**src/rtl/cmt_pkg.sv**
```systemverilog
// Shared types for the compare/match timer: FSM state encoding and its width.
package cmt_pkg;

  localparam int CMT_STATE_W = 2;

  typedef enum logic [CMT_STATE_W-1:0] {
    IDLE  = 2'd0,
    RUN   = 2'd1,
    PAUSE = 2'd2
  } cmt_state_e;

endpackage

```
**src/rtl/cmt_shadow_regs.sv**
```systemverilog
// Double-buffered period/compare registers: software writes land in the shadow
// pair, and the FSM decides when the shadow pair becomes the active one.
module cmt_shadow_regs
  import cmt_pkg::*;
#(
  parameter int DATA_WIDTH = 13
) (
  input  logic                  clk_i,
  input  logic                  rst_i,
  input  logic                  load_valid_i,
  input  logic [DATA_WIDTH-1:0] period_i,
  input  logic [DATA_WIDTH-1:0] compare_i,
  input  logic                  xfer_en_i,
  output logic                  load_ready_o,
  output logic [DATA_WIDTH-1:0] period_act_o,
  output logic [DATA_WIDTH-1:0] compare_act_o
);

  logic                  pending;
  logic [DATA_WIDTH-1:0] period_sh;
  logic [DATA_WIDTH-1:0] compare_sh;
  logic                  capture;
  logic                  xfer;

  // Ready is the inverse of pending, so a capture can never land on a transfer cycle.
  assign load_ready_o = ~pending;
  assign capture      = load_valid_i & ~pending;
  assign xfer         = pending & xfer_en_i;

  always_ff @(posedge clk_i or posedge rst_i) begin
    if (rst_i) begin
      pending       <= 1'b0;
      period_sh     <= '0;
      compare_sh    <= '0;
      period_act_o  <= '0;
      compare_act_o <= '0;
    end else if (capture) begin
      period_sh  <= period_i;
      compare_sh <= compare_i;
      pending    <= 1'b1;
    end else if (xfer) begin
      period_act_o  <= period_sh;
      compare_act_o <= compare_sh;
      pending       <= 1'b0;
    end
  end

endmodule

```
**src/rtl/compare_match_timer.sv**
```systemverilog
// Programmable up-counter with match/wrap pulses and a PWM level; period and
// compare are reloaded through a shadow stage so a running cycle never glitches.
module compare_match_timer
  import cmt_pkg::*;
#(
  parameter int DATA_WIDTH = 13
) (
  input  logic                  clk_i,
  input  logic                  rst_i,
  input  logic                  start_i,
  input  logic                  pause_i,
  input  logic                  stop_i,
  input  logic                  load_valid_i,
  output logic                  load_ready_o,
  input  logic [DATA_WIDTH-1:0] period_i,
  input  logic [DATA_WIDTH-1:0] compare_i,
  output logic [DATA_WIDTH-1:0] count_o,
  output logic                  match_o,
  output logic                  wrap_o,
  output logic                  pwm_o,
  output logic                  running_o
);

  cmt_state_e            state, state_nxt;
  logic [DATA_WIDTH-1:0] count_nxt;
  logic [DATA_WIDTH-1:0] period_act;
  logic [DATA_WIDTH-1:0] compare_act;
  logic                  is_run;
  logic                  is_pause;
  logic                  wrap_hit;
  logic                  cmp_hit;
  logic                  xfer_en;

  assign is_run   = (state == RUN);
  assign is_pause = (state == PAUSE);
  assign wrap_hit = (count_o == period_act);
  assign cmp_hit  = (count_o == compare_act);

  // Outside RUN the active regs can refresh at once; in RUN only at the wrap.
  assign xfer_en = ~is_run | wrap_hit;

  cmt_shadow_regs #(
    .DATA_WIDTH(DATA_WIDTH)
  ) u_shadow (
    .clk_i         (clk_i),
    .rst_i         (rst_i),
    .load_valid_i  (load_valid_i),
    .period_i      (period_i),
    .compare_i     (compare_i),
    .xfer_en_i     (xfer_en),
    .load_ready_o  (load_ready_o),
    .period_act_o  (period_act),
    .compare_act_o (compare_act)
  );

  always_ff @(posedge clk_i or posedge rst_i) begin
    if (rst_i) begin
      state   <= IDLE;
      count_o <= '0;
    end else begin
      state   <= state_nxt;
      count_o <= count_nxt;
    end
  end

  always_comb begin
    state_nxt = state;
    count_nxt = count_o;
    unique case (state)
      IDLE: begin
        count_nxt = '0;
        if (!pause_i && start_i) state_nxt = RUN;
      end
      RUN: begin
        // A wrap still executes on the cycle pause is requested.
        if (wrap_hit)      count_nxt = '0;
        else if (!pause_i) count_nxt = count_o + 1'b1;
        if (pause_i) state_nxt = PAUSE;
      end
      PAUSE: begin
        if (!pause_i && start_i) state_nxt = RUN;
      end
      default: begin
        state_nxt = IDLE;
        count_nxt = '0;
      end
    endcase
    if (stop_i) begin
      state_nxt = IDLE;
      count_nxt = '0;
    end
  end

  assign match_o   = is_run & cmp_hit;
  assign wrap_o    = is_run & wrap_hit;
  assign pwm_o     = (is_run | is_pause) & (count_o < compare_act);
  assign running_o = is_run;

endmodule

```
**config.mk**
```make
export PLATFORM = ihp-sg13g2
export DESIGN_NAME = compare_match_timer
export DESIGN_NICKNAME = d
export VERILOG_FILES = /design/src/rtl/cmt_pkg.sv /design/src/rtl/cmt_shadow_regs.sv /design/src/rtl/compare_match_timer.sv
export SDC_FILE = /design/constraint.sdc
export NUM_CORES = 1
export LEC_CHECK = 0
export BUFFER_PORTS_ARGS = -buffer_cell sg13g2_buf_2
export CAP_MARGIN = 20
export CORE_UTILIZATION = 26
export DETAILED_ROUTE_END_ITERATION = 12
export PLACE_DENSITY = 0.45
export SLEW_MARGIN = 20
export SYNTH_ARGS = -nofsm -noshare
export SYNTH_HDL_FRONTEND = slang
export SYNTH_HIERARCHICAL = 1
export SYNTH_SLANG_ARGS = --single-unit
```
**constraint.sdc**
```tcl
create_clock -name clk_i -period 1.6 [get_ports clk_i]
set_input_delay 0.16 -clock clk_i [delete_from_list [all_inputs] [get_ports clk_i]]
set_output_delay 0.16 -clock clk_i [all_outputs]
set_load 0.005 [all_outputs]
```
# Word level (Yosys, flattened, before mapping)
# Index checks and enable logic that the tools add are counted.
# op_classes
magnitude_cmp	1
mux	10
shift	0
add_sub_neg	1
div	0
eq_ne	8
mul	0
n_reduce_logical	8
bitwise	10
# op_table
cell	count
2-to-1 mux 13 bit	3
equality test 13 bit	2
one-hot mux 13 bit (2 select lines)	1
adder 13 x 1 -> 13 bit, second input constant	1
< comparator 13 bit	1
2-to-1 mux 2 bit	3
AND reduction 2 bit	3
bitwise AND 1 bit	5
inequality test 4 x 3 -> 1 bit, second input constant	1
one-hot mux 2 bit (2 select lines)	1
inequality test 3 x 1 -> 1 bit, second input constant	1
inequality test 3 bit, second input constant	1
inverter 1 bit	3
equality test 2 x 1 -> 1 bit, second input constant	1
equality test 2 bit, second input constant	1
zero test 2 bit	1
2-to-1 mux 1 bit	2
inequality test 2 bit, second input constant	1
bitwise OR 1 bit	2
nonzero test 2 bit	1
OR reduction 2 bit	1
logical AND 1 bit	1
zero test 1 bit	1
# word_totals
out_inout_bits	18
mem_bits_ro	0
elab_cells	45
ff_bits	68
mem_bits_rw	0
latch_bits	0
inputBits	32
n_memories	0

# Depth between registers and ports, before layout
# Gate-level depths: netlist of run 1.
# depth
ltp_word	6
mapped_depth	9
mapped_depth_nobuf	6

# Cells and area by module
# Netlist of run 1, hierarchy kept.
# by_module_without_submodules
module	cells_each	seq_area_each_um2	area_per_inst_um2	n_inst
cmt_shadow_regs	117	2596.4	3790.3	1
compare_match_timer	176	734.8	2395.0	1

# Worst setup path after synthesis of run 1
# Ideal clock, no wire load.
# synth_timing
path_kind	flip-flop to flip-flop
start	reg count_o[10]
end	reg u_shadow.compare_act_o[2]
t_required_ns	1.482
stages_incl_launch_ff	9
path_slack_ns	0.209
setup_ns	0.118
path_buffers	2
arrival_ns	1.272
synth_period_minus_slack_ns	1.391
cell_sequence	dfrbpq_1 > xnor2_1 > nand4_1 > nor4_2 > nand2b_1 > nand2_2 > buf_8 > buf_8 > mux2_1
# synth_via
elab_chain_cells	4
# synth_rtl
item	line	text
start: declaration	compare_match_timer.sv:17	output logic [DATA_WIDTH-1:0] count_o,
start signal: assignment	compare_match_timer.sv:62	count_o <= count_nxt;
equality test 13 bit	compare_match_timer.sv:36	assign wrap_hit = (count_o == period_act);
bitwise OR 1 bit	compare_match_timer.sv:40	assign xfer_en = ~is_run | wrap_hit;
net xfer_en	compare_match_timer.sv:32	logic xfer_en;
bitwise AND 1 bit	cmt_shadow_regs.sv:28	assign xfer = pending & xfer_en_i;
AND reduction 2 bit (no source line)	n/a	
end signal: assignment	cmt_shadow_regs.sv:43	compare_act_o <= compare_sh;
end: declaration	cmt_shadow_regs.sv:16	output logic [DATA_WIDTH-1:0] compare_act_o
# The timed path passes the listed nets, and every way through them passes these cells.
# A chain may end at the register's enable or synchronous reset.

# Worst setup path after layout of run 1
# layout_timing
start	reg count_o[0]
end	out pwm_o
# layout_via
elab_chain_cells	2
# layout_rtl
item	line	text
< comparator 13 bit	compare_match_timer.sv:96	assign pwm_o = (is_run | is_pause) & (count_o < compare_act);
bitwise AND 1 bit	compare_match_timer.sv:96	
end: declaration	compare_match_timer.sv:20	output logic pwm_o,
# No other way between the ends.

==> summary.txt, run 1 <==
result of the run = finished, violations left
violated checks = fanout limit
post-synthesis net count = 325
combinational family with the most area after synthesis = multiplexers
clock root buffer = sg13g2_buf_8
PD cells = 733 nW/um^2
flop and latch count out of synthesis = 68
beginning of the critical path = count_o[0]$_DFFE_PP0P_
core area = 23200 um^2
area added between synthesis and finish = 21.8%
pins over their fanout limit = 1
count of cells along the worst register-to-register path = 7
GRT overflow = 0
Die Y-Extent = 189 um
WL final = 11.9 mm
multiplexer share of the synthesized area = 15.5%
commonest non-fill, non-tap cells in the layout = sg13g2_dfrbpq_1 (62), sg13g2_buf_2 (61), sg13g2_mux2_1 (45)
most common cell after layout, fill and taps aside = sg13g2_dfrbpq_1
Req. time, crit path = 1440 ps
end of the worst register-to-register path = count_o[12]$_DFFE_PP0P_
Metal4 layer wire length in the routed design = 149 um
critical-path maximum fanout = 4
horizontal die dimension = 189 um
worst clock skew = 11.1 ps
cell total after placement = 360
maximum buffer depth of the clock tree = 2
number of library cell types mapped by synthesis = 34
Initial Utilization = 26.6%
area fraction in and, or, nand and nor cells after synthesis = 12.5%
min cycle time layout = 1510 ps
Max Clk Rate = 662 MHz
post-synthesis instance area = 6190 um^2
average detailed-routed wire length per instance = 29.7 um
Yosys Warn Count = 4
First-pass DRT Iterations = 4
path type of the worst setup path = reg2out
HPWL after detailed placement = 9.03 mm
Worst Tran Pin Value = 261 ps
initial antenna violation count = 0
Avg Cell Area, Syn = 21.1 um^2
part of the cycle the worst path needs = 94.4%
Setup WS post-layout = 90.2 ps
violation count after the first detailed-routing iteration = 91
TritonCTS clock tree = built
number of tap instances = 0
global-route wire length before repair = 17.9 mm
number of buffers inserted during clock tree synthesis = 17
Metal3 Wirelength = 5.23 mm
detailed-route vias per instance = 5.99
proportion of synthesized chip area in sequential cells = 53.9%
remaining antenna violation count after routing = 0
Diodes inserted = 0
final net count = 422
Crit Reg-Reg Startpoint = count_o[1]$_DFFE_PP0P_
complex-gate fraction of the synthesized area = 6.57%
final weighted congestion in routability-driven placement = 0.470
die area = 35800 um^2
data arrival at the endpoint of the critical path = 1350 ps
worst hold path class = in2reg
Util after Layout = 32.4%
Clock H-tree levels = 4
number of global-route vias before repair = 2618
number of top-level design ports = 50
Critical Path Sink Type = output port
largest voltage drop on the vdd net = 6160 uV
pin count of the biggest net entering global routing = 17
clock tree sinks = 68
fraction of layout cells with a size suffix above 1 = 26.5%
crit path to = pwm_o
unrepaired setup endpoints after global routing = true
clock slew at reported path FFs = 30 ps
detailed-route DRC error count = 0
most used flip-flop cell after synthesis = sg13g2_dfrbpq_1
Buffers on Ports = 49
area share of xor/xnor cells in the synthesized design = 4.46%
Rel. slew slack = 89.6%
Worst-Skew Late Latency = 300 ps
reg2reg setup slack = 120 ps
Place WS = 21.7 ps
Post-Layout Cell Count = 400
overall routing resource usage = 4.60%
floorplan row count = 40
Pleak = 1030 nW
Setup violations, final = 0
Synth Instances = 293
max capacitance violation total = 0
routed length on Metal2 = 6.50 mm
count of final max-slew check failures = 0
launching element type of the critical path = flop
Final Hold Viols = 0
vias post-DR = 2397
final cells by class:
type                    count  area (um^2)
multi-input cells         193         2460
flip-flops and latches     68         3340
clock inverters            12         65.3
inverters                  18         98.0
clock buffers              17          749
repair buffers             92          818
fillers                  1528        15700
stage by stage:
stage	area [um^2]	hold WS [ps]	setup TNS [ps]	power, mW
global route	7530	6.14	-46.0	5.72
global placement	6540	310	0	3.39
finish	7530	29.5	0	5.52
floorplan	6190	216	0	3.27
CTS	7410	1.03	-6.56	5.57
detailed placement	6540	310	0	3.39
routing by layer:
| layer | share of wire [%] | global-route usage [%] | vias to the layer above |
|---|---|---|---|
| Metal5 | 0 | 0 | - |
| Metal4 | 1.3 | 0.212 | 0 |
| Metal3 | 44 | 7.58 | 23 |
| Metal2 | 55 | 11.0 | 1080 |
| Metal1 | - | - | 1294 |
worst min-delay path by stage:
stage                                      start                              endpoint  cells after the start
2_1_floorplan                             stop_i                  state[1]$_DFFE_PP0P_                      1
3_3_place_gp   u_shadow/period_sh[9]$_DFFE_PP0P_  u_shadow/period_act_o[9]$_DFFE_PP0P_                      1
3_5_place_dp   u_shadow/period_sh[9]$_DFFE_PP0P_     u_shadow/period_sh[9]$_DFFE_PP0P_                      1
4_1_cts                                   stop_i                  state[1]$_DFFE_PP0P_                      2
5_1_grt                             compare_i[1]    u_shadow/compare_sh[1]$_DFFE_PP0P_                      2
6_report                                  stop_i                  state[1]$_DFFE_PP0P_                      2
power by group:
part	total (mW)	switching [mW]	internal [mW]
Clock	2.13	0.618	1.52
Combinational	0.532	0.200	0.332
Sequential	2.86	0.154	2.70
Total	5.52	0.971	4.55
what timing repair did:
item                       in CTS  in global routing
resized for setup               9                  9
hold endpoints to repair        0                  0
hold buffers                    0                  0
setup endpoints to repair       3                  9
setup buffers                   2                 10
pin swaps                       2                  7
registers in the layout, summed over array words and instances (netlist names):
register	cells
u_shadow/compare_act_o	13
u_shadow/period_sh	13
count_o	13
u_shadow/compare_sh	13
u_shadow/pending	1
state	2
u_shadow/period_act_o	13
cells by family after synthesis:
| logic type | count (synthesis) |
|---|---|
| compound gates | 43 |
| xor+xnor | 19 |
| mux | 52 |
| simple gates | 79 |
| flops | 68 |
| buf+inv | 32 |
worst max-delay path, cell delays in order, from the launching register on:
cell and delay [ps]:
sg13g2_dfrbpq_2 190, sg13g2_buf_8 80, sg13g2_nand2b_1 110, sg13g2_a21oi_2 110, sg13g2_o21ai_1 100, sg13g2_a21oi_1 100, sg13g2_o21ai_1 70, sg13g2_a221oi_1 180
sg13g2_buf_2 130
synth_stat cells (2+ instances only):
| cell type | instances | area share (%) |
|---|---|---|
| sg13g2_nand3b_1 | 4 | 0.82 |
| sg13g2_and3_1 | 2 | 0.41 |
| sg13g2_nor3_1 | 4 | 0.59 |
| sg13g2_mux2_1 | 45 | 13 |
| sg13g2_mux2_2 | 7 | 2.3 |
| sg13g2_o21ai_1 | 22 | 3.2 |
| sg13g2_xnor2_1 | 16 | 3.8 |
| sg13g2_nand2b_1 | 12 | 1.8 |
| sg13g2_nand2_1 | 12 | 1.4 |
| sg13g2_xor2_1 | 3 | 0.70 |
| sg13g2_nor2b_1 | 9 | 1.3 |
| sg13g2_a21oi_1 | 17 | 2.5 |
| sg13g2_buf_8 | 10 | 3.8 |
| sg13g2_buf_16 | 2 | 1.5 |
| sg13g2_nand3_1 | 7 | 1.0 |
| sg13g2_a221oi_1 | 2 | 0.47 |
| sg13g2_nor2_1 | 6 | 0.70 |
| sg13g2_inv_1 | 18 | 1.6 |
| sg13g2_dfrbpq_1 | 68 | 54 |
| sg13g2_nand4_1 | 8 | 1.4 |
| sg13g2_nor4_1 | 6 | 1.1 |
(Power assumes the default switching activity.)
==> run 2: changes to the inputs <==
--- a/config.mk
+++ b/config.mk
@@ -7,6 +7,7 @@
 export LEC_CHECK = 0
 export BUFFER_PORTS_ARGS = -buffer_cell sg13g2_buf_2
 export CAP_MARGIN = 20
+export CORE_ASPECT_RATIO = 0.8
 export CORE_UTILIZATION = 26
 export DETAILED_ROUTE_END_ITERATION = 12
 export PLACE_DENSITY = 0.45
==> run 2 against run 1 <==
The flow still finishes with violations (fanout limit). Sequential share of layout area fell by 0.18 points. Worst hold slack better by 23 ps. Final cell count grew 1.0%. Critical endpoint unchanged. Non-clock buffer count is 4 higher. Register-to-register slack is essentially flat. Setup slack worse by 57 ps. Critical path type unchanged.
==> summary.txt, run 2 (synthesis gave the netlist of run 1 again) <==
WL final = 12.1 mm (was 11.9 mm)
average detailed-routed wire length per instance = 29.9 um (was 29.7 um)
worst hold path class = in2reg (unchanged)
Initial Utilization = 26.5% (was 26.6%)
global-route wire length before repair = 18.1 mm (was 17.9 mm)
vias post-DR = 2386 (was 2397)
initial antenna violation count = 0 (unchanged)
Worst Tran Pin Value = 300 ps (was 261 ps)
power consumption = 5.53 mW (was 5.52 mW)
number of filler instances in the final layout = 1503 (was 1528)
Multi-input gate area = 2460 um^2 (unchanged)
floorplan row count = 36 (was 40)
Worst path most repeated cell = sg13g2_o21ai_1 (unchanged)
path type of the worst setup path = reg2out (unchanged)
pins over their fanout limit = 1 (unchanged)
Pleak = 1040 nW (was 1030 nW)
final weighted congestion in routability-driven placement = 0.485 (was 0.470)
overall routing resource usage = 4.69% (was 4.60%)
data arrival at the endpoint of the critical path = 1410 ps (was 1350 ps)
Rel. slew slack = 88.0% (was 89.6%)
violated checks = fanout limit (unchanged)
Final Hold Viols = 0 (unchanged)
part of the cycle the worst path needs = 97.9% (was 94.4%)
TritonCTS clock tree = built (unchanged)
horizontal die dimension = 207 um (was 189 um)
Req. time, crit path = 1440 ps (about the same)
die area = 35900 um^2 (was 35800 um^2)
final net count = 426 (was 422)
worst clock skew = 7.85 ps (was 11.1 ps)
min cycle time layout = 1570 ps (was 1510 ps)
area added between synthesis and finish = 22.3% (was 21.8%)
Clock H-tree levels = 4 (unchanged)
HPWL after detailed placement = 9.34 mm (was 9.03 mm)
clock tree sinks = 68 (unchanged)
number of tap instances = 0 (unchanged)
Final Hold Slack = 52.1 ps (was 29.5 ps)
max capacitance violation total = 0 (unchanged)
detailed-route DRC error count = 0 (unchanged)
violation count after the first detailed-routing iteration = 145 (was 91)
unrepaired setup endpoints after global routing = true (unchanged)
count of final max-slew check failures = 0 (unchanged)
detailed-route vias per instance = 5.91 (was 5.99)
most common cell after layout, fill and taps aside = sg13g2_dfrbpq_1 (unchanged)
final instance area = 7560 um^2 (was 7530 um^2)
number of buffers inserted during clock tree synthesis = 17 (unchanged)
maximum cell stage delay along the critical path = 210 ps (was 190 ps)
Critical Path, Cell by Cell = buf_8, nand2b_2, a21oi_2, o21ai_1, a21oi_1, o21ai_1, a221oi_1, buf_2 (was buf_8, nand2b_1, a21oi_2, o21ai_1, a21oi_1, o21ai_1, a221oi_1, buf_2)
commonest non-fill, non-tap cells in the layout = sg13g2_dfrbpq_1 (62), sg13g2_buf_2 (61), sg13g2_mux2_1 (45) (unchanged)
fraction of layout cells with a size suffix above 1 = 26.2% (was 26.5%)
pin count of the biggest net entering global routing = 17 (unchanged)
GRT overflow = 0 (unchanged)
Worst-Skew Late Latency = 300 ps (about the same)
Post-Place Cell Area = 6560 um^2 (was 6540 um^2)
core area = 23400 um^2 (was 23200 um^2)
PD cells = 731 nW/um^2 (was 733 nW/um^2)
First-pass DRT Iterations = 4 (unchanged)
largest voltage drop on the vdd net = 7560 uV (was 6160 uV)
launching element type of the critical path = flop (unchanged)
critical-path maximum fanout = 5 (was 4)
number of global-route vias before repair = 2612 (was 2618)
clock slew at reported path FFs = 30 ps (about the same)
footprint of the flip-flops and latches = 3340 um^2 (unchanged)
Die Y-Extent = 173 um (was 189 um)
clock root buffer = sg13g2_buf_8 (unchanged)
remaining antenna violation count after routing = 0 (unchanged)
Diodes inserted = 0 (unchanged)
Setup violations, final = 0 (unchanged)
cell type group with the largest total delay on the critical path = compound AO/OA/AOI/OAI gates (unchanged)
buffers plus inverters on the worst setup path = 2 (unchanged)
Buffers on Ports = 49 (unchanged)
result of the run = finished, violations left (unchanged)
maximum buffer depth of the clock tree = 2 (unchanged)
number of top-level design ports = 50 (unchanged)
crit path max-delay cell type = sg13g2_dfrbpq_2 (unchanged)
Max Clk Rate = 638 MHz (was 662 MHz)
Critical Path Sink Type = output port (unchanged)
run 2: path summary, 6_finish.rpt:
| kind | slack, ps | cells after the start | end | start |
|---|---|---|---|---|
| max reg2reg | 110 | 7 | count_o[12]$_DFFE_PP0P_ | count_o[0]$_DFFE_PP0P_ |
| max | 30 | 8 | pwm_o | count_o[1]$_DFFE_PP0P_ |
| min | 50 | 2 | u_shadow/compare_sh[5]$_DFFE_PP0P_ | compare_i[5] |
| min reg2reg | 310 | 1 | u_shadow/period_act_o[8]$_DFFE_PP0P_ | u_shadow/period_sh[8]$_DFFE_PP0P_ |
| min in group asynchronous | 220 | 2 | u_shadow/compare_act_o[5]$_DFFE_PP0P_ | rst_i |
| max in group asynchronous | 930 | 4 | u_shadow/compare_act_o[10]$_DFFE_PP0P_ | rst_i |
run 2: layout make-up:
type / count / area share [%]
Clock buffer: 17 / 9.91
Clock inverter: 12 / 0.864
Inverter: 18 / 1.30
Multi-Input combinational cell: 193 / 32.5
Sequential cell: 68 / 44.2
Timing Repair Buffer: 96 / 11.2
run 2: report_power, final:
group / switching [mW] / internal [mW]
logic: 0.203 / 0.329
clock network: 0.623 / 1.52
registers: 0.155 / 2.70
run 2: stage by stage:
step | TNS (ps) | util (%) | cells | setup slack, ps
2_1_floorplan | 0 | - | 293 | 209
3_3_place_gp | 0 | 28.0 | 364 | 68.4
3_5_place_dp | 0 | 28.0 | 364 | 93.3
4_1_cts | -36.0 | 31.7 | 394 | -32.4
5_1_grt | -194 | 32.3 | 404 | -92.6
6_report | 0 | 32.3 | 404 | 33.6
run 2: what timing repair did:
action / in CTS / in global routing
gates resized for setup: 8 / 16
hold endpoints to repair: 0 / 1
endpoints found under the setup margin: 3 / 16
pin swaps: 3 / 8
hold buffers: 0 / 1
setup buffers: 1 / 9
run 2: metal layers:
layer | part of all wire [%] | GRT usage, % | wire length [um]
Metal2 | 48 | 9.92 | 5780
Metal3 | 52 | 8.86 | 6250
Metal4 | 0.53 | 0 | 64
Metal5 | 0 | 0 | 0
run 2: worst reg2reg max path, delay by kind of cell (launching register included):
kind	cells	stage delay, ps
flops	1	190
buf+inv	1	130
compound gates	1	50
simple gates	5	980
